The PDK used here is IHP SG13G2 with a modified .lib file: the timing, capacitance and power values were changed, while the .lef, .gds and wire RC files are unchanged. All results below are for the modified .lib, and differ from what the original PDK gives.

<file path="config.mk">
export PLATFORM = ihp-sg13g2
export DESIGN_NAME = spi_cmd_decoder
export DESIGN_NICKNAME = d
export VERILOG_FILES = /design/src/rtl/spi_pkg.sv /design/src/rtl/sync_2ff.sv /design/src/rtl/spi_cmd_decoder.sv
export SDC_FILE = /design/constraint.sdc
export NUM_CORES = 1
export LEC_CHECK = 0
export BUFFER_PORTS_ARGS = -buffer_cell sg13g2_buf_2
export CAP_MARGIN = 10
export CORE_ASPECT_RATIO = 1.4
export CORE_MARGIN = 18
export CORE_UTILIZATION = 60
export CTS_BUF_LIST = sg13g2_buf_4
export DETAILED_ROUTE_END_ITERATION = 10
export LIB_FILES = /design/modified/sg13g2_stdcell_typ_1p20V_25C.lib
export PLACE_DENSITY = 0.88
export RECOVER_POWER = 25
export SYNTH_ARGS = -nofsm -noshare
export SYNTH_HDL_FRONTEND = slang
export SYNTH_HIERARCHICAL = 1
export SYNTH_SLANG_ARGS = --single-unit
</file>
<file path="constraint.sdc">
create_clock -name sysClk -period 1.8 [get_ports sysClk]
set_input_delay 0.09 -clock sysClk [delete_from_list [all_inputs] [get_ports sysClk]]
set_output_delay 0.09 -clock sysClk [all_outputs]
set_load 0.1 [all_outputs]
</file>
<file path="src/rtl/spi_pkg.sv">
// -----------------------------------------------------------------------------
// spi_pkg
// Shared definitions for the SPI command decoder: FSM state encoding, command
// byte layout, frame length and the default idle byte driven on MISO.
// -----------------------------------------------------------------------------
package spi_pkg;

  // Frame sequencing states.
  typedef enum logic [1:0] {
    ST_IDLE = 2'd0,  // waiting for slave select to fall
    ST_CMD  = 2'd1,  // waiting for the command byte
    ST_DATA = 2'd2,  // collecting / presenting the four data bytes
    ST_DONE = 2'd3   // frame complete, waiting for slave select to rise
  } state_e;

  // Command byte: bit 7 selects write (1) or read (0); low bits are the address.
  localparam int unsigned OPCODE_BIT = 7;

  // One command byte followed by a 32-bit payload, MSB first.
  localparam int unsigned FRAME_BYTES = 5;
  localparam int unsigned DATA_BYTES  = FRAME_BYTES - 1;

  // Byte shifted out whenever no read data is pending.
  localparam logic [7:0] IDLE_TX_DEFAULT = 8'h5A;

  function automatic logic is_write(input logic [7:0] cmd);
    return cmd[OPCODE_BIT];
  endfunction

endpackage

</file>
<file path="src/rtl/sync_2ff.sv">
// -----------------------------------------------------------------------------
// sync_2ff
// Two-flop synchroniser for a single asynchronous level signal.
//
// Ports
//   clk_i  destination clock
//   rst_i  synchronous active-high reset; both flops load RST_VAL
//   d_i    asynchronous input
//   q_o    synchronised output (two clk_i cycles of latency)
// -----------------------------------------------------------------------------
module sync_2ff #(
  parameter logic RST_VAL = 1'b1
) (
  input  logic clk_i,
  input  logic rst_i,
  input  logic d_i,
  output logic q_o
);

  logic meta_q;
  logic sync_q;

  // NOTE: sequential state is only ever assigned with <=, so every flop
  // samples the pre-edge value of the others and the chain shifts by one.
  always_ff @(posedge clk_i) begin
    if (rst_i) begin
      meta_q <= RST_VAL;
      sync_q <= RST_VAL;
    end else begin
      meta_q <= d_i;
      sync_q <= meta_q;
    end
  end

  assign q_o = sync_q;

endmodule

</file>
<file path="src/rtl/spi_cmd_decoder.sv">
// -----------------------------------------------------------------------------
// spi_cmd_decoder
// Decodes 5-byte SPI frames (command + 32-bit payload, MSB first) into
// single-cycle register write / read transactions. Read data is returned on
// the MISO byte path during the same frame.
//
// Ports
//   sysClk    system clock, single clock domain
//   usrReset  synchronous active-high reset
//   SS        raw active-low slave select (asynchronous, synchronised here)
//   rxValid   one-cycle strobe: rx holds a received byte
//   rx        received byte
//   tx        next byte to shift out on MISO
//   wrStrobe  one-cycle register write pulse, with wrAddr / wrData
//   rdReq     one-cycle register read request, with rdAddr
//   rdData    read data, sampled in the cycle that rdReq is high
//   frameErr  one-cycle pulse when a frame is aborted by SS rising early
//   frameCnt  number of completed frames (wraps)
//
// ADDR_W must not exceed 7: bit 7 of the command byte is the opcode.
// FRAME_CNT_RST is the value frameCnt takes in reset (normally zero).
// -----------------------------------------------------------------------------
module spi_cmd_decoder
  import spi_pkg::*;
#(
  parameter int unsigned ADDR_W        = 7,
  parameter logic [7:0]  IDLE_TX       = IDLE_TX_DEFAULT,
  parameter logic [15:0] FRAME_CNT_RST = 16'h0000
) (
  input  logic              sysClk,
  input  logic              usrReset,
  input  logic              SS,
  input  logic              rxValid,
  input  logic [7:0]        rx,
  output logic [7:0]        tx,
  output logic              wrStrobe,
  output logic [ADDR_W-1:0] wrAddr,
  output logic [31:0]       wrData,
  output logic              rdReq,
  output logic [ADDR_W-1:0] rdAddr,
  input  logic [31:0]       rdData,
  output logic              frameErr,
  output logic [15:0]       frameCnt
);

  localparam logic [1:0] LAST_DATA_IDX = 2'(DATA_BYTES - 1);

  // ---------------------------------------------------------------------------
  // Slave select synchronisation and edge detection
  // ---------------------------------------------------------------------------
  logic ss_sync;
  logic ss_prev_q;
  logic ss_active;
  logic ss_fall;

  sync_2ff #(
    .RST_VAL (1'b1)
  ) u_ss_sync (
    .clk_i (sysClk),
    .rst_i (usrReset),
    .d_i   (SS),
    .q_o   (ss_sync)
  );

  assign ss_active = ~ss_sync;
  assign ss_fall   = ss_prev_q & ~ss_sync;

  // ---------------------------------------------------------------------------
  // State and datapath registers
  // ---------------------------------------------------------------------------
  state_e              state_q,     state_d;
  logic                is_wr_q,     is_wr_d;
  logic [1:0]          byte_cnt_q,  byte_cnt_d;
  logic                wr_strobe_q, wr_strobe_d;
  logic [ADDR_W-1:0]   wr_addr_q,   wr_addr_d;
  logic [31:0]         wr_data_q,   wr_data_d;
  logic                rd_req_q,    rd_req_d;
  logic [ADDR_W-1:0]   rd_addr_q,   rd_addr_d;
  logic [31:0]         tx_sr_q,     tx_sr_d;
  logic                tx_valid_q,  tx_valid_d;
  logic                frame_err_q, frame_err_d;
  logic [15:0]         frame_cnt_q, frame_cnt_d;

  // ---------------------------------------------------------------------------
  // Next-state / output logic
  // ---------------------------------------------------------------------------
  // NOTE: every variable gets its hold (or idle) value before the case, so
  // no path leaves a variable unassigned and no latch is inferred.
  always_comb begin
    state_d     = state_q;
    is_wr_d     = is_wr_q;
    byte_cnt_d  = byte_cnt_q;
    wr_strobe_d = 1'b0;
    wr_addr_d   = wr_addr_q;
    wr_data_d   = wr_data_q;
    rd_req_d    = 1'b0;
    rd_addr_d   = rd_addr_q;
    tx_sr_d     = tx_sr_q;
    tx_valid_d  = tx_valid_q;
    frame_err_d = 1'b0;
    frame_cnt_d = frame_cnt_q;

    unique case (state_q)
      ST_IDLE: begin
        // Bytes arriving before the frame starts are not ours.
        tx_valid_d = 1'b0;
        if (ss_fall) begin
          state_d = ST_CMD;
        end
      end

      ST_CMD: begin
        // SS rising is checked first: a byte coincident with it is dropped.
        if (!ss_active) begin
          frame_err_d = 1'b1;
          state_d     = ST_IDLE;
        end else if (rxValid) begin
          is_wr_d    = is_write(rx);
          byte_cnt_d = 2'd0;
          state_d    = ST_DATA;
          if (is_write(rx)) begin
            wr_addr_d = rx[ADDR_W-1:0];
          end else begin
            rd_addr_d = rx[ADDR_W-1:0];
            rd_req_d  = 1'b1;
          end
        end
      end

      ST_DATA: begin
        if (!ss_active) begin
          frame_err_d = 1'b1;
          tx_valid_d  = 1'b0;
          state_d     = ST_IDLE;
        end else begin
          // Read data returns the cycle after the request.
          if (rd_req_q) begin
            tx_sr_d    = rdData;
            tx_valid_d = 1'b1;
          end
          if (rxValid) begin
            wr_data_d  = {wr_data_q[23:0], rx};
            byte_cnt_d = byte_cnt_q + 2'd1;
            // A byte clocked out moves MISO on to the next lower byte; this
            // also covers a byte landing in the same cycle as the load.
            if (!is_wr_q) begin
              tx_sr_d = {tx_sr_d[23:0], 8'h00};
            end
            if (byte_cnt_q == LAST_DATA_IDX) begin
              state_d     = ST_DONE;
              tx_valid_d  = 1'b0;
              frame_cnt_d = frame_cnt_q + 16'd1;
              wr_strobe_d = is_wr_q;
            end
          end
        end
      end

      ST_DONE: begin
        // Overrun bytes are ignored until SS rises.
        if (!ss_active) begin
          state_d = ST_IDLE;
        end
      end

      default: begin
        state_d = ST_IDLE;
      end
    endcase
  end

  // ---------------------------------------------------------------------------
  // Registers
  // ---------------------------------------------------------------------------
  always_ff @(posedge sysClk) begin
    if (usrReset) begin
      state_q     <= ST_IDLE;
      ss_prev_q   <= 1'b1;
      is_wr_q     <= 1'b0;
      byte_cnt_q  <= 2'd0;
      wr_strobe_q <= 1'b0;
      wr_addr_q   <= '0;
      wr_data_q   <= '0;
      rd_req_q    <= 1'b0;
      rd_addr_q   <= '0;
      tx_sr_q     <= '0;
      tx_valid_q  <= 1'b0;
      frame_err_q <= 1'b0;
      frame_cnt_q <= FRAME_CNT_RST;
    end else begin
      state_q     <= state_d;
      ss_prev_q   <= ss_sync;
      is_wr_q     <= is_wr_d;
      byte_cnt_q  <= byte_cnt_d;
      wr_strobe_q <= wr_strobe_d;
      wr_addr_q   <= wr_addr_d;
      wr_data_q   <= wr_data_d;
      rd_req_q    <= rd_req_d;
      rd_addr_q   <= rd_addr_d;
      tx_sr_q     <= tx_sr_d;
      tx_valid_q  <= tx_valid_d;
      frame_err_q <= frame_err_d;
      frame_cnt_q <= frame_cnt_d;
    end
  end

  // ---------------------------------------------------------------------------
  // Outputs
  // ---------------------------------------------------------------------------
  assign tx       = tx_valid_q ? tx_sr_q[31:24] : IDLE_TX;
  assign wrStrobe = wr_strobe_q;
  assign wrAddr   = wr_addr_q;
  assign wrData   = wr_data_q;
  assign rdReq    = rd_req_q;
  assign rdAddr   = rd_addr_q;
  assign frameErr = frame_err_q;
  assign frameCnt = frame_cnt_q;

endmodule

</file>
<file path="ihp-sg13g2_excerpts/config.mk">
# Some lines of ihp-sg13g2/config.mk
# A value set with ?= is a default, which the design's own settings replace.
export DONT_USE_CELLS += \
sg13g2_lgcp_1 \
sg13g2_sighold \
sg13g2_slgcp_1 \
sg13g2_dfrbp_2
export IO_PLACER_V ?= Metal2
export IO_PLACER_H ?= Metal3
export CORE_MARGIN ?= 17.5
export PLACE_DENSITY ?= 0.65
export MIN_ROUTING_LAYER    ?= Metal2
export MAX_ROUTING_LAYER    ?= Metal5
</file>
<file path="ihp-sg13g2_excerpts/tech.lef">
# Some lines of ihp-sg13g2/lef/sg13g2_tech.lef
LAYER Metal1
  TYPE ROUTING ;
  DIRECTION HORIZONTAL ;
  PITCH 0.42 ;
  WIDTH 0.16 ;
END Metal1
LAYER Metal2
  TYPE ROUTING ;
  DIRECTION VERTICAL ;
  PITCH 0.48 ;
  WIDTH 0.20 ;
END Metal2
LAYER Metal3
  TYPE ROUTING ;
  DIRECTION HORIZONTAL ;
  PITCH 0.42 ;
  WIDTH 0.20 ;
END Metal3
LAYER Metal4
  TYPE ROUTING ;
  DIRECTION VERTICAL ;
  PITCH 0.48 ;
  WIDTH 0.20 ;
END Metal4
LAYER Metal5
  TYPE ROUTING ;
  DIRECTION HORIZONTAL ;
  PITCH 0.42 ;
  WIDTH 0.20 ;
END Metal5
# Some lines of ihp-sg13g2/lef/sg13g2_stdcell.lef
SITE CoreSite
  CLASS CORE ;
  SIZE 0.48 BY 3.78 ;
END CoreSite
</file>
<file path="ihp-sg13g2_excerpts/setRC.tcl">
# Some lines of ihp-sg13g2/setRC.tcl
# kohm/um and pF/um, for estimates until the routed wires are extracted.
set_layer_rc -layer Metal2 -resistance 2.53519E-03 -capacitance 1.69121E-04
set_layer_rc -layer Metal3 -resistance 1.54329E-03 -capacitance 1.82832E-04
set_layer_rc -layer Metal4 -resistance 6.31424E-04 -capacitance 1.66454E-04
set_layer_rc -layer Metal5 -resistance 6.84051E-04 -capacitance 8.57431E-05
set_wire_rc -signal -resistance 2.07259E-03 -capacitance 1.73072E-04
set_wire_rc -clock -resistance 2.48603E-03 -capacitance 1.44812E-04
</file>
<file path="ihp-sg13g2_excerpts/modified/cells.lib">
/* modified .lib (not the original values) */
/* An excerpt, not the whole library; the values are the modified ones that the flow read. Cells:
   for some kinds of gate, the type with the most total area after synthesis of the first run. It
   also covers part of the worst setup path after layout of the first run. Some of that path's arcs
   have their delay table, with only the index points near the path's slews and loads. Where several
   tables fit an arc's edges, the slowest sets its delay; tables that set no delay on this path are
   left out. Further tables are examples, with their first few index points only. Other cells,
   attributes and tables are omitted. */
/* /design/modified/sg13g2_stdcell_typ_1p20V_25C.lib (modified) */
library (sg13g2_stdcell_typ_1p20V_25C) {
  delay_model : table_lookup;
  capacitive_load_unit (1,pf);
  leakage_power_unit : "1pW";
  time_unit : "1ns";
  voltage_unit : "1V";
  nom_voltage : 1.2;
  power_lut_template (POWER_7x7ds1) {
    variable_1 : input_transition_time;
    variable_2 : total_output_net_capacitance;
  }
  lu_table_template (TIMING_DELAY_7x7ds1) {
    variable_1 : input_net_transition;
    variable_2 : total_output_net_capacitance;
  }
  power_lut_template (passive_POWER_7x1ds1) {
    variable_1 : input_transition_time;
  }
  cell (sg13g2_a21oi_1) {
    area : 9.072;
    cell_leakage_power : 288.482;
    pin (Y) {
      direction : "output";
      function : "!((A1*A2)+B1)";
      timing () {
        related_pin : "A1";
        timing_sense : negative_unate;
        timing_type : combinational;
        cell_rise (TIMING_DELAY_7x7ds1) {
          index_1 ("0.0186, 0.0966, 0.174");
          index_2 ("0.001, 0.0234, 0.039");
          values ( \
            "0.03659, 0.139388, 0.209614", \
            "0.0566653, 0.164706, 0.235263", \
            "0.0676545, 0.185993, 0.257447" \
          );
        }
      }
    }
    pin (A1) {
      direction : "input";
      capacitance : 0.00304406;
    }
    pin (A2) {
      direction : "input";
      capacitance : 0.00307998;
    }
    pin (B1) {
      direction : "input";
      capacitance : 0.00290707;
    }
  }
  cell (sg13g2_and2_1) {
    area : 9.072;
    cell_leakage_power : 170.636;
    pin (X) {
      direction : "output";
      function : "(A*B)";
      timing () {
        related_pin : "A";
        timing_sense : positive_unate;
        timing_type : combinational;
        cell_rise (TIMING_DELAY_7x7ds1) {
          index_1 ("0.0186, 0.0966, 0.174");
          index_2 ("0.001, 0.0234, 0.039");
          values ( \
            "0.0503861, 0.102662, 0.135877", \
            "0.0748503, 0.127866, 0.161023", \
            "0.0909044, 0.144548, 0.177876" \
          );
        }
      }
    }
    pin (A) {
      direction : "input";
      capacitance : 0.00325448;
    }
    pin (B) {
      direction : "input";
      capacitance : 0.00324623;
    }
  }
  cell (sg13g2_buf_1) {
    area : 7.2576;
    pin (X) {
      direction : "output";
      function : "A";
      timing () {
        related_pin : "A";
        timing_sense : positive_unate;
        timing_type : combinational;
        cell_rise (TIMING_DELAY_7x7ds1) {
          index_1 ("0.0186, 0.0966, 0.174");
          index_2 ("0.0234, 0.039, 0.0648");
          values ( \
            "0.131459, 0.181136, 0.263134", \
            "0.17012, 0.219877, 0.301747", \
            "0.194688, 0.244351, 0.326358" \
          );
        }
      }
    }
    pin (A) {
      direction : "input";
      capacitance : 0.0026029;
    }
  }
  cell (sg13g2_buf_8) {
    area : 23.5872;
    cell_leakage_power : 879.716;
    pin (X) {
      direction : "output";
      function : "A";
    }
    pin (A) {
      direction : "input";
      capacitance : 0.00985065;
    }
  }
  cell (sg13g2_dfrbpq_1) {
    area : 48.9888;
    cell_leakage_power : 1031.24;
    pin (Q) {
      direction : "output";
      function : "IQ";
      timing () {
        related_pin : "CLK";
        timing_sense : non_unate;
        timing_type : rising_edge;
        cell_rise (TIMING_DELAY_7x7ds1) {
          index_1 ("0.0186, 0.0966, 0.174");
          index_2 ("0.001, 0.0234, 0.039");
          values ( \
            "0.115671, 0.163951, 0.196005", \
            "0.143473, 0.192179, 0.224319", \
            "0.162468, 0.211085, 0.243217" \
          );
        }
      }
    }
    pin (CLK) {
      direction : "input";
      capacitance : 0.00351749;
      internal_power () {
        rise_power (passive_POWER_7x1ds1) {
          index_1 ("0.0186, 0.0966, 0.174");
          values ( \
            "0.0183377, 0.0176964, 0.0177403" \
          );
        }
      }
    }
    pin (D) {
      direction : "input";
      capacitance : 0.00180292;
    }
    pin (RESET_B) {
      direction : "input";
      capacitance : 0.00646006;
    }
    ff (IQ,IQN) {
      clear : "RESET_B'";
      clocked_on : "CLK";
      next_state : "D";
    }
  }
  cell (sg13g2_inv_1) {
    area : 5.4432;
    cell_leakage_power : 120.336;
    pin (Y) {
      direction : "output";
      function : "!(A)";
      timing () {
        related_pin : "A";
        timing_sense : negative_unate;
        timing_type : combinational;
        cell_rise (TIMING_DELAY_7x7ds1) {
          index_1 ("0.0186, 0.0966, 0.174");
          index_2 ("0.001, 0.0234, 0.039");
          values ( \
            "0.0201534, 0.083199, 0.125574", \
            "0.0390367, 0.124831, 0.168895", \
            "0.0484701, 0.157809, 0.207012" \
          );
        }
      }
    }
    pin (A) {
      direction : "input";
      capacitance : 0.00381371;
    }
  }
  cell (sg13g2_mux2_1) {
    area : 18.144;
    cell_leakage_power : 293.143;
    pin (X) {
      direction : "output";
      function : "(!S*A0)+(S*A1)";
      timing () {
        related_pin : "A0";
        timing_sense : positive_unate;
        timing_type : combinational;
        cell_rise (TIMING_DELAY_7x7ds1) {
          index_1 ("0.0186, 0.0966");
          index_2 ("0.001, 0.0234");
          values ( \
            "0.0730967, 0.138437", \
            "0.105955, 0.171603" \
          );
        }
      }
      internal_power () {
        related_pin : "S";
        rise_power (POWER_7x7ds1) {
          index_1 ("0.0186, 0.0966");
          index_2 ("0.001, 0.0234, 0.039");
          values ( \
            "0.0149767, 0.0156047, 0.01565", \
            "0.014826, 0.0154221, 0.0155185" \
          );
        }
      }
    }
    pin (A0) {
      direction : "input";
      capacitance : 0.0030308;
    }
    pin (A1) {
      direction : "input";
      capacitance : 0.00314422;
    }
    pin (S) {
      direction : "input";
      capacitance : 0.00550484;
    }
  }
  cell (sg13g2_nand2_1) {
    area : 7.2576;
    cell_leakage_power : 130.805;
    pin (Y) {
      direction : "output";
      function : "!(A*B)";
      internal_power () {
        related_pin : "B";
        rise_power (POWER_7x7ds1) {
          index_1 ("0.0186, 0.0966");
          index_2 ("0.001, 0.0234, 0.039");
          values ( \
            "0.0030115, 0.00323927, 0.00320117", \
            "0.00277598, 0.00302911, 0.00303713" \
          );
        }
      }
    }
    pin (A) {
      direction : "input";
      capacitance : 0.00308795;
    }
    pin (B) {
      direction : "input";
      capacitance : 0.00318659;
    }
  }
  cell (sg13g2_nand2b_1) {
    area : 9.072;
    pin (Y) {
      direction : "output";
      function : "!(!A_N*B)";
      timing () {
        related_pin : "B";
        timing_sense : negative_unate;
        timing_type : combinational;
        cell_fall (TIMING_DELAY_7x7ds1) {
          index_1 ("0.0966, 0.174, 0.3294");
          index_2 ("0.0234, 0.039, 0.0648, 0.108");
          values ( \
            "0.127654, 0.176964, 0.257545, 0.392086", \
            "0.151112, 0.202878, 0.28459, 0.419375", \
            "0.189825, 0.247936, 0.33537, 0.4732" \
          );
        }
      }
    }
    pin (A_N) {
      direction : "input";
      capacitance : 0.00239913;
    }
    pin (B) {
      direction : "input";
      capacitance : 0.00323715;
    }
  }
  cell (sg13g2_nor2_1) {
    area : 7.2576;
    cell_leakage_power : 140.141;
    pin (Y) {
      direction : "output";
      function : "!(A+B)";
    }
    pin (A) {
      direction : "input";
      capacitance : 0.00319271;
    }
    pin (B) {
      direction : "input";
      capacitance : 0.00306501;
    }
  }
  cell (sg13g2_nor4_2) {
    area : 21.7728;
    pin (Y) {
      direction : "output";
      function : "!(A+B+C+D)";
      timing () {
        related_pin : "C";
        timing_sense : negative_unate;
        timing_type : combinational;
        cell_rise (TIMING_DELAY_7x7ds1) {
          index_1 ("0.0966, 0.174, 0.3294");
          index_2 ("0.001, 0.0468, 0.078");
          values ( \
            "0.0760089, 0.259135, 0.381235", \
            "0.0865128, 0.275165, 0.397423", \
            "0.101579, 0.307646, 0.431052" \
          );
        }
      }
    }
    pin (A) {
      direction : "input";
      capacitance : 0.00604682;
    }
    pin (B) {
      direction : "input";
      capacitance : 0.00600302;
    }
    pin (C) {
      direction : "input";
      capacitance : 0.00595566;
    }
    pin (D) {
      direction : "input";
      capacitance : 0.00581067;
    }
  }
  cell (sg13g2_o21ai_1) {
    area : 9.072;
    cell_leakage_power : 162.099;
    pin (Y) {
      direction : "output";
      function : "!((A1+A2)*B1)";
      timing () {
        related_pin : "B1";
        timing_sense : negative_unate;
        timing_type : combinational;
        when : "(!A1 * A2)";
        cell_rise (TIMING_DELAY_7x7ds1) {
          index_1 ("0.0186, 0.0966");
          index_2 ("0.001, 0.0234");
          values ( \
            "0.0243765, 0.0965926", \
            "0.0464926, 0.136948" \
          );
        }
      }
    }
    pin (A1) {
      direction : "input";
      capacitance : 0.00320297;
    }
    pin (A2) {
      direction : "input";
      capacitance : 0.00317357;
    }
    pin (B1) {
      direction : "input";
      capacitance : 0.00304915;
    }
  }
  cell (sg13g2_or3_2) {
    area : 14.5152;
    cell_leakage_power : 250.466;
    pin (X) {
      direction : "output";
      function : "(A+B+C)";
      timing () {
        related_pin : "A";
        timing_sense : positive_unate;
        timing_type : combinational;
        cell_rise (TIMING_DELAY_7x7ds1) {
          index_1 ("0.0186, 0.0966");
          index_2 ("0.001, 0.0468, 0.078");
          values ( \
            "0.0469153, 0.0933194, 0.120993", \
            "0.0744944, 0.121344, 0.148938" \
          );
        }
      }
    }
    pin (A) {
      direction : "input";
      capacitance : 0.0035424;
    }
    pin (B) {
      direction : "input";
      capacitance : 0.00345451;
    }
    pin (C) {
      direction : "input";
      capacitance : 0.00328349;
    }
  }
  cell (sg13g2_tiehi) {
    area : 7.2576;
    cell_leakage_power : 103.938;
    pin (L_HI) {
      direction : "output";
      function : "1";
    }
  }
  cell (sg13g2_xnor2_1) {
    area : 14.5152;
    cell_leakage_power : 473.284;
    pin (Y) {
      direction : "output";
      function : "!(A^B)";
      timing () {
        related_pin : "A";
        timing_sense : non_unate;
        timing_type : combinational;
        cell_rise (TIMING_DELAY_7x7ds1) {
          index_1 ("0.0186, 0.0966");
          index_2 ("0.001, 0.0234, 0.039");
          values ( \
            "0.0446048, 0.15286, 0.226605", \
            "0.067189, 0.179238, 0.253281" \
          );
        }
      }
    }
    pin (A) {
      direction : "input";
      capacitance : 0.00764563;
    }
    pin (B) {
      direction : "input";
      capacitance : 0.0069201;
    }
  }
}
</file>
# results with the modified .lib
## Cells and area after synthesis of the first run, for the excerpt's cell types

Cells by type:

| cell | count | area of all instances (µm²) |
|---|---|---|
| dfrbpq_1 | 106 | 5,192.8 |
| nand2_1 | 119 | 863.7 |
| mux2_1 | 44 | 798.3 |
| a21oi_1 | 67 | 607.8 |
| o21ai_1 | 31 | 281.2 |
| buf_8 | 11 | 259.5 |
| nor2_1 | 18 | 130.6 |
| and2_1 | 14 | 127.0 |
| inv_1 | 22 | 119.8 |
| buf_1 | 16 | 116.1 |
| nor4_2 | 4 | 87.1 |
| xnor2_1 | 5 | 72.6 |
| nand2b_1 | 6 | 54.4 |
| or3_2 | 2 | 29.0 |
| tiehi | 2 | 14.5 |
| types not in the excerpt (19) | 77 | 1,154.0 |
| total | 544 | 9,908.4 |

## Worst setup path after layout of the first run, arc by arc

Extracted parasitics: loads include the wires, and delays are computed at the effective capacitance, not at the whole load.

| start of the path | value |
|---|---|
| path kind | input to register |
| arrival at the input port | 0.0900 ns |

Arcs:

| cell | timing arc | edges | input wire delay (ns) | input transition (ns) | fanout | output load (pF) | cell delay (ns) |
|---|---|---|---|---|---|---|---|
| dlygate4sd3_1 | A -> X | rise -> rise | 0.0000 | 0.0001 | 1 | 0.0059 | 0.4019 |
| buf_1 | A -> X | rise -> rise | 0.0001 | 0.0510 | 6 | 0.0288 | 0.1645 |
| nand2b_1 | B -> Y | rise -> fall | 0.0003 | 0.1406 | 8 | 0.0404 | 0.1958 |
| nor4_2 | C -> Y | fall -> rise | 0.0005 | 0.1832 | 3 | 0.0150 | 0.1451 |
| dlygate4sd3_1 | A -> X | rise -> rise | 0.0002 | 0.1262 | 6 | 0.0321 | 0.5697 |
| nand2_1 | B -> Y | rise -> fall | 0.0006 | 0.1636 | 1 | 0.0100 | 0.0912 |
| o21ai_1 | B1 -> Y | fall -> rise | 0.0002 | 0.0622 | 1 | 0.0060 | 0.0551 |

| at the end point | value |
|---|---|
| data arrival time | 1.7153 ns |
| data required time | 2.0702 ns |
| setup slack | 0.3549 ns |

# results with the modified .lib
==> results of run 1 <==
synth_stat cells (9+ instances only):
cell type,instances,area share
a21oi_1,67,0.061
and2_1,14,0.013
buf_1,16,0.012
buf_8,11,0.026
dfrbpq_1,106,0.52
inv_1,22,0.012
mux2_1,44,0.081
mux4_1,9,0.035
nand2_1,119,0.087
nand3_1,9,0.0082
nor2_1,18,0.013
nor2b_1,11,0.010
o21ai_1,31,0.028
stage by stage:
step                std cells  utilization  instance area, sq um  power, W  setup slack [ns]
finish                    822       0.7631                 12150  0.006584            0.3549
global route              822       0.7631                 12150  0.006685            0.2841
CTS                       822       0.7676                 12220  0.006587            0.4364
floorplan                 648            -                 10660  0.005480            0.6888
detailed placement        771       0.7214                 11490  0.005544            0.5545
global placement          771       0.7214                 11490  0.005539            0.6395
cells by family (layout without fill, tap and decap cells):
family,count (synthesis),in the layout,synth area share
buffers and inverters,62,236,0.07013
multiplexers,53,53,0.1152
AND/OR/NAND/NOR,214,214,0.1862
AO/OA/AOI/OAI,102,102,0.09559
XOR/XNOR,5,5,0.007325
flip-flops,106,106,0.5241
other,2,106,0.001465
how the worst max path moves through the flow:
stage,from,end,slack [ns],depth (start not counted)
floorplan,rdReq,tx_sr_q[10],0.69,6
global placement,state_q[0],frameCnt[10],0.64,6
detailed placement,state_q[0],tx_sr_q[15],0.55,7
CTS,rxValid,rdAddr[2],0.44,7
global route,rxValid,rdAddr[2],0.28,7
finish,rxValid,rdAddr[2],0.35,7
routing by layer:
metal	track usage	routed length (microns)
Metal2	0.2994	11950
Metal3	0.1289	7454
Metal4	0.004359	866
Metal5	0	1
flip-flops by register name (all words and copies together) (netlist names):
register,count
byte_cnt_q,2
frameCnt,16
frameErr,1
is_wr_q,1
rdAddr,7
rdReq,1
ss_prev_q,1
state_q,2
tx_sr_q,32
tx_valid_q,1
u_ss_sync/meta_q,1
u_ss_sync/q_o,1
wrAddr,7
wrData,32
wrStrobe,1
worst max-delay path: cells and delay by family:
| family | cells | cell delay [ns] |
|---|---|---|
| buf+inv | 3 | 1.13 |
| simple gates | 3 | 0.44 |
| compound gates | 1 | 0.06 |
cell type report:
type | instances | area share
Sequential cell | 106 | 0.4274
Tie cell | 106 | 0.06332
Clock inverter | 6 | 0.002688
Timing Repair Buffer | 190 | 0.1479
Clock buffer | 17 | 0.02031
Inverter | 23 | 0.01045
Multi-Input combinational cell | 374 | 0.3280
power groups by stage:
stage	Sequential, W	Combinational, W	Clock [W]
global placement	0.00534	0.000200	0
finish	0.00524	0.000258	0.00109
global route	0.00522	0.000275	0.00119
CTS	0.00523	0.000250	0.00110
detailed placement	0.00534	0.000205	0
floorplan	0.00534	0.000139	0
==> results.py, run 1 <==
metrics = {
    "run_status": {
        "status": "finished with violations",
        "violations": "fanout limit",
    },
    "worst_hold_path": {
        "hold-path-cell-count": 4,
        "min_from": "rdData[30]",
        "hold_path.class": "primary input to flip-flop",
        "whs_endpoint": "tx_sr_q[30]",
    },
    "critical_path": {
        "critPathMaxStageDelay_ns": 0.57,
        "cp_max_fo": 8,
        "cp.required_ns": 2.07,
        "path_common_cell": "dlygate4sd3_1",
        "cp-start-kind": "primary input",
        "crit_chain": "dlygate4sd3_1 > buf_1 > nand2b_1 > nor4_2 > dlygate4sd3_1 > nand2_1 > o21ai_1",
        "worstSetupPathType": "primary input to flip-flop",
        "critPathSlowestCell": "dlygate4sd3_1",
        "crit_path_end_kind": "flip-flop",
        "r2r-start": "state_q[0]",
        "ff2ff_path_depth": 7,
        "timing.rr.end": "wrData[24]",
        "crit_arrival_ns": 1.72,
        "rrSetupSlack_ns": 0.41,
    },
    "clock_network": {
        "clk_latency_ns": 0.37,
        "cts_tree": "done",
        "clk_pin_slew_ns": 0.07,
        "clock_path_buffers": 2,
        "h-tree-depth": 4,
        "cts_setup_buffers": 0,
        "root_buffer": "buf_4",
        "cts_sinks": 106,
        "cts-resized-gates": 0,
        "numCtsBuffers": 17,
        "ctsHoldBuffers": 28,
    },
    "place": {
        "hpwl_microns": 15860,
        "gp_congestion": 0.5190,
        "io_buffers": 116,
    },
    "synthesis": {
        "yosysSeqAreaShare": 0.5241,
        "postSynthCellCount": 544,
        "synth_seq_cells": 106,
        "synth.distinct_cells": 34,
        "syn-cell-area_sq_um": 9908,
        "avgSynthCellArea_sq_um": 18.21,
        "synth_flop_cell": "dfrbpq_1",
        "yosys_warnings": 4,
    },
    "layout": {
        "final_cell_mix": "nand2_1 (119), dfrbpq_1 (106), tiehi (106), buf_2 (90), buf_1 (72)",
        "final_common_cell": "nand2_1",
        "layout-drive-gt1-share": 0.1472,
        "multi_input_area_sq_um": 3984,
        "finalNetCount": 862,
        "antenna_cells": 0,
        "areaGrowthSynthToFinish_pct": 22.61,
        "regArea_sq_um": 5193,
        "num-fill-cells": 723,
    },
    "floorplanning": {
        "rows": 39,
        "n_tap_cell": 0,
        "dieWidth_microns": 144.6,
        "start_util": 0.6223,
        "core_sq_um": 15920,
        "die_y_microns": 188.1,
        "dieArea_sq_um": 27190,
        "ios": 117,
    },
    "sta": {
        "tns_ns": 0,
        "worstMarginPinSlew_ns": 0.5002,
        "slew_headroom": 0.8005,
        "final_hold_viol_count": 0,
        "drv_fanout": 1,
        "max_freq_ghz": 0.6920,
        "setup_viol": 0,
        "grt_setup_unrepaired": "false",
        "report.final.slew_viol_count": 0,
        "skew_ns": 0.007493,
        "period_needed_ns": 1.445,
        "hold_ws_ns": 0.02966,
        "fin_crit_sh": 0.8028,
    },
    "power": {
        "pwr_density_cell_nw_per_um2": 541.9,
        "power.leakage_nw": 509.4,
        "power_switching_w": 0.0007032,
        "p_int_w": 0.005880,
        "vdd_drop_max_mv": 5.153,
        "p_sw_frac": 0.1068,
        "power.share.sequential": 0.795,
        "p_clk_frac": 0.165,
        "pwr-share-comb": 0.039,
    },
    "drt": {
        "ant_nets": 0,
        "wl_microns": 20270,
        "vias": 4601,
        "drtPass1Iterations": 4,
        "drt_iter0_markers": 286,
        "wire_per_inst_microns": 24.66,
        "viasPerCell": 5.597,
        "route.detailed.drc": 0,
    },
    "global_route": {
        "overflow": 0,
        "grt_pass1_wl_microns": 31900,
        "grt_use_total": 0.1026,
        "first_global_vias": 4660,
        "antenna_found_initial": 0,
        "grt_max_degree": 17,
    },
    "job": {
        "cap_violations": 0,
    },
}
Power figures use the tool's default switching activity.
==> run 2, diff against run 1 <==
--- a/config.mk
+++ b/config.mk
@@ -9,11 +9,11 @@
 export CAP_MARGIN = 10
 export CORE_ASPECT_RATIO = 1.4
 export CORE_MARGIN = 18
-export CORE_UTILIZATION = 60
+export CORE_UTILIZATION = 57
 export CTS_BUF_LIST = sg13g2_buf_4
 export DETAILED_ROUTE_END_ITERATION = 10
 export LIB_FILES = /design/modified/sg13g2_stdcell_typ_1p20V_25C.lib
-export PLACE_DENSITY = 0.88
+export PLACE_DENSITY = 0.84
 export RECOVER_POWER = 25
 export SYNTH_ARGS = -nofsm -noshare
 export SYNTH_HDL_FRONTEND = slang
==> constraint.sdc (replaced) <==
create_clock -name sysClk -period 1.4 [get_ports sysClk]
set_input_delay 0.07 -clock sysClk [delete_from_list [all_inputs] [get_ports sysClk]]
set_output_delay 0.07 -clock sysClk [all_outputs]
set_load 0.1 [all_outputs]
# results with the modified .lib
==> run 2 against run 1 <==
The run still ends with fanout limit unresolved. Sequential share of layout area shrank 0.52 points. Critical path type is now flip-flop to flip-flop. Non-clock buffer count grew 17. Clock power grew 28%. Utilization shrank 4.7 points. Worst setup slack lost 0.26 ns. Power grew 29%. Cell count grew 2.1%. Combinational power grew 33%. Largest power group unchanged. Largest cell class unchanged.
==> results.py, run 2 (synthesis results as in run 1) <==
metrics = {
    "power": {
        "pwr_density_cell_nw_per_um2": 688.4,
        "totalPowerFinal_w": 0.008465,
        "vdd_drop_max_mv": 14.09,
        "power.leakage_nw": 640.7,
    },
    "layout": {
        "finalNonFillerCells": 839,
        "final_common_cell": "nand2_1",
        "final_cell_mix": "nand2_1 (119), dfrbpq_1 (106), tiehi (106), buf_1 (89), buf_2 (88)",
        "num-fill-cells": 787,
        "layout-drive-gt1-share": 0.1454,
        "finalNetCount": 879,
        "antenna_cells": 0,
        "areaGrowthSynthToFinish_pct": 24.12,
    },
    "sta": {
        "max_freq_ghz": 0.7650,
        "tns_ns": 0,
        "drv_fanout": 1,
        "final_hold_viol_count": 0,
        "period_needed_ns": 1.307,
        "setup_slack_ns": 0.09274,
        "report.final.slew_viol_count": 0,
        "grt_setup_unrepaired": "false",
        "hold_ws_ns": 0.04678,
        "fin_crit_sh": 0.9338,
        "worstMarginPinSlew_ns": 0.4975,
        "setup_viol": 0,
        "skew_ns": 0.006036,
        "slew_headroom": 0.8016,
    },
    "critical_path": {
        "critPathSlowestCell": "dlygate4sd3_1",
        "worstSetupPathType": "flip-flop to flip-flop",
        "crit_arrival_ns": 1.57,
        "crit_path_end_kind": "flip-flop",
        "ff2ff_path_depth": 6,
        "critPathMaxStageDelay_ns": 0.43,
        "crit_chain": "buf_1 > nand2b_1 > nor4_2 > nand2_1 > dlygate4sd3_1 > o21ai_1",
        "cp-start-kind": "flip-flop",
        "cp.required_ns": 1.66,
        "cp_max_fo": 8,
    },
    "floorplanning": {
        "n_tap_cell": 0,
        "ios": 117,
        "dieWidth_microns": 147.4,
        "die_y_microns": 192,
        "rows": 41,
        "dieArea_sq_um": 28310,
        "start_util": 0.5766,
        "core_sq_um": 17180,
    },
    "clock_network": {
        "cts-resized-gates": 0,
        "h-tree-depth": 4,
        "root_buffer": "buf_4",
        "cts_tree": "done",
        "clock_path_buffers": 2,
        "cts_sinks": 106,
        "numCtsBuffers": 17,
        "clk_latency_ns": 0.36,
        "clk_pin_slew_ns": 0.07,
    },
    "global_route": {
        "overflow": 0,
        "grt_pass1_wl_microns": 31350,
        "first_global_vias": 4699,
        "grt_use_total": 0.09821,
        "grt_max_degree": 17,
        "antenna_found_initial": 0,
    },
    "drt": {
        "viasPerCell": 5.569,
        "route.detailed.drc": 0,
        "vias": 4672,
        "wire_per_inst_microns": 23.98,
        "drtPass1Iterations": 4,
        "drt_iter0_markers": 331,
        "wl_microns": 20120,
        "ant_nets": 0,
    },
    "place": {
        "dp.cells": 781,
        "hpwl_microns": 15770,
        "place_ws_ns": 0.3019,
        "gp_congestion": 0.5198,
        "io_buffers": 116,
    },
    "run_status": {
        "violations": "fanout limit",
        "status": "finished with violations",
    },
    "job": {
        "cap_violations": 0,
    },
    "worst_hold_path": {
        "hold_path.class": "primary input to flip-flop",
        "hold-path-cell-count": 4,
    },
}
[run 2: cell types whose count changed in the layout (fill, tap and decap cells not counted), sizes merged]
cell and change:
dlygate4sd3 +2, buf +15
[run 2: path summary, 6_finish.rpt]
| kind | from | end | slack, ns |
|---|---|---|---|
| max reg2reg | state_q[0] | rdAddr[6] | 0.09 |
| max | state_q[0] | rdAddr[6] | 0.09 |
| min | rdData[23] | tx_sr_q[23] | 0.05 |
| min reg2reg | u_ss_sync/meta_q | u_ss_sync/q_o | 0.22 |
[run 2: power breakdown]
group          internal (W)  total, W  switching [W]
Sequential          0.00673   0.00673     0.00000218
Combinational      0.000196  0.000343       0.000147
Clock              0.000645   0.00139       0.000744
Total               0.00757   0.00847       0.000893
[run 2: routing by layer]
layer	vias to the layer above	track usage	wire, microns
Metal1	2412	-	-
Metal2	2119	0.2829	11640
Metal3	141	0.1274	7481
Metal4	0	0.002633	993
Metal5	-	0	0
[run 2: final cells by class]
type / instances / area, sq um / share of cell area
tie: 106 / 769.3 / 0.06256
timing repair buffer: 207 / 1934 / 0.1573
multi-input combinational: 374 / 3995 / 0.3249
clock buffer: 17 / 246.8 / 0.02006
clock inverter: 6 / 32.66 / 0.002656
sequential: 106 / 5193 / 0.4222
inverter: 23 / 127.0 / 0.01033
[run 2: through the flow]
stage                 util  area (sq um)
CTS                 0.7154         12290
global placement    0.6726         11560
floorplan                -         10660
global route        0.7157         12300
detailed placement  0.6726         11560
finish              0.7157         12300
[run 2: timing repair]
| action | in CTS | in global routing |
|---|---|---|
| setup endpoints to repair | 0 | 1 |
| setup buffers | 0 | 5 |
| hold buffers | 28 | 2 |
| endpoints found under the hold margin | 43 | 2 |
[run 2: critical path: cells and delay by family (launching register included)]
family | cells | cell delay [ns]
AND/OR/NAND/NOR | 3 | 0.39
AO/OA/AOI/OAI | 1 | 0.04
buffers and inverters | 2 | 0.62
flip-flops | 1 | 0.15
==> run 3, diff against run 2 <==
--- a/config.mk
+++ b/config.mk
@@ -7,7 +7,7 @@
 export LEC_CHECK = 0
 export BUFFER_PORTS_ARGS = -buffer_cell sg13g2_buf_2
 export CAP_MARGIN = 10
-export CORE_ASPECT_RATIO = 1.4
+export CORE_ASPECT_RATIO = 0.9
 export CORE_MARGIN = 18
 export CORE_UTILIZATION = 57
 export CTS_BUF_LIST = sg13g2_buf_4
# results with the modified .lib
==> run 3 against run 2 <==
The flow still finishes with violations (fanout limit). Hold slack improved by 0.0060 ns. Sequential power about the same. Design area shrank 1.1%. Critical path depth up 1. Register-to-register slack gained 0.097 ns. Via count is 2.3% lower. Worst setup slack gained 0.043 ns. Wire length is 2.0% lower. Flip-flop and latch count is the same. Critical path type is now primary input to flip-flop. Critical endpoint is now tx_sr_q[30]. Largest cell class unchanged. Highest routed layer unchanged.
==> results.py, run 3 (synthesis results as in run 1) <==
metrics = {
    "run_status": {
        "status": "finished with violations",
        "violations": "fanout limit",
    },
    "clock_network": {
        "root_buffer": "buf_4",
        "clock_path_buffers": 2,
        "h-tree-depth": 4,
        "cts_sinks": 106,
        "cts_tree": "done",
        "cts-resized-gates": 0,
        "numCtsBuffers": 17,
        "clk_pin_slew_ns": 0.06,
        "clk_latency_ns": 0.35,
    },
    "place": {
        "place_area_sq_um": 11550,
        "place_ws_ns": 0.2839,
        "io_buffers": 116,
        "hpwl_microns": 15340,
        "gp_congestion": 0.5009,
        "dp.cells": 777,
    },
    "drt": {
        "drt_iter0_markers": 329,
        "wl_metal2_microns": 11140,
        "route.detailed.drc": 0,
        "wire_per_inst_microns": 23.87,
        "drtPass1Iterations": 5,
        "route.metal4.wl_microns": 703,
        "vias": 4566,
        "wl_metal3_microns": 7878,
        "viasPerCell": 5.528,
        "wl_microns": 19720,
        "ant_nets": 0,
    },
    "global_route": {
        "overflow": 0,
        "grt_use_total": 0.09593,
        "antenna_found_initial": 0,
        "grt_max_degree": 17,
        "grt_pass1_wl_microns": 31580,
        "first_global_vias": 4777,
    },
    "power": {
        "p_clk_frac": 0.165,
        "power.share.sequential": 0.796,
        "power.leakage_nw": 615.6,
        "power_switching_w": 0.0008989,
        "p_int_w": 0.007558,
        "totalPowerFinal_w": 0.008458,
        "pwr_density_cell_nw_per_um2": 695.2,
        "pwr-share-comb": 0.039,
        "vdd_drop_max_mv": 10.33,
        "p_sw_frac": 0.1063,
    },
    "floorplanning": {
        "dieWidth_microns": 175.0,
        "ios": 117,
        "n_tap_cell": 0,
        "rows": 32,
        "start_util": 0.5905,
        "die_y_microns": 161.1,
        "dieArea_sq_um": 28190,
        "core_sq_um": 16780,
    },
    "sta": {
        "drv_fanout": 1,
        "final_hold_viol_count": 0,
        "grt_setup_unrepaired": "false",
        "tns_ns": 0,
        "worstMarginPinSlew_ns": 0.4908,
        "period_needed_ns": 1.264,
        "skew_ns": 0.005941,
        "max_freq_ghz": 0.7911,
        "report.final.slew_viol_count": 0,
        "setup_viol": 0,
        "slew_headroom": 0.8043,
        "fin_crit_sh": 0.9029,
        "setup_slack_ns": 0.1360,
    },
    "critical_path": {
        "crit_arrival_ns": 1.52,
        "ff2ff_path_depth": 4,
        "cp.required_ns": 1.66,
        "cp-start-kind": "primary input",
        "rrSetupSlack_ns": 0.19,
        "crit_start": "rxValid",
        "timing.rr.end": "rdReq",
        "critPathMaxStageDelay_ns": 0.40,
        "worstSetupPathType": "primary input to flip-flop",
        "critPathSlowestCell": "dlygate4sd3_1",
        "r2r-start": "state_q[0]",
        "crit_chain": "dlygate4sd3_1 > buf_1 > nor2b_1 > buf_1 > mux2_1 > o21ai_1 > a221oi_1",
        "crit_path_end_kind": "flip-flop",
        "cp_max_fo": 6,
        "crit_path_end": "tx_sr_q[30]",
        "path_common_cell": "buf_1",
    },
    "layout": {
        "finalNonFillerCells": 826,
        "final_common_cell": "nand2_1",
        "antenna_cells": 0,
        "final_cell_mix": "nand2_1 (119), dfrbpq_1 (106), tiehi (106), buf_2 (86), buf_1 (82)",
        "finalNetCount": 866,
        "fin_area_sq_um": 12170,
        "areaGrowthSynthToFinish_pct": 22.78,
        "layout-drive-gt1-share": 0.1441,
    },
    "job": {
        "cap_violations": 0,
    },
    "worst_hold_path": {
        "hold_path.class": "primary input to flip-flop",
    },
}
run 3: per-layer routing:
metal	vias up	track usage	part of all wire
Metal5	-	0	0
Metal4	0	0.001775	0.036
Metal3	127	0.1352	0.40
Metal2	2044	0.2628	0.56
Metal1	2395	-	-
run 3: worst min path at each step:
stage                          start       endpoint  slack, ns  cells after the start
floorplan                      rx[7]          rdReq       0.13                      1
global placement    u_ss_sync/meta_q  u_ss_sync/q_o       0.20                      1
detailed placement  u_ss_sync/meta_q  u_ss_sync/q_o       0.20                      1
CTS                        rdData[8]     tx_sr_q[8]       0.04                      4
global route              rdData[15]    tx_sr_q[23]       0.03                      4
finish                    rdData[15]    tx_sr_q[23]       0.05                      4
run 3: power by group through the flow:
stage / sequential [W] / clock, W / combinational [W]
after global routing: 0.00671 / 0.00153 / 0.000354
after global placement: 0.00686 / 0 / 0.000260
after detailed placement: 0.00686 / 0 / 0.000265
after CTS: 0.00673 / 0.00143 / 0.000322
final: 0.00673 / 0.00140 / 0.000331
after floorplan: 0.00687 / 0 / 0.000179
run 3: final cells by class:
type	instances	area, sq um
clock buffers	17	246.8
repair buffers	194	1807
inverters	23	127.0
multi-input cells	374	3990
fillers	758	4614
flip-flops and latches	106	5193
clock inverters	6	32.66
tie cells	106	769.3
run 3: per-stage QoR:
step	hold slack, ns	utilization
3_3_place_gp	0.2042	0.6880
5_1_grt	0.03461	0.7250
4_1_cts	0.03952	0.7290
2_1_floorplan	0.1317	-
6_report	0.05280	0.7250
3_5_place_dp	0.2046	0.6880
run 3: critical path, delay by kind of cell:
kind | cells | cell delay, ns
AO/OA/AOI/OAI | 2 | 0.18
multiplexers | 1 | 0.19
buffers and inverters | 3 | 0.83
AND/OR/NAND/NOR | 1 | 0.24
run 3: what timing repair did:
item                       in CTS  in global routing
hold endpoints to repair       40                  0
setup endpoints to repair       0                  1
hold buffers                   25                  0
setup buffers                   0                  1
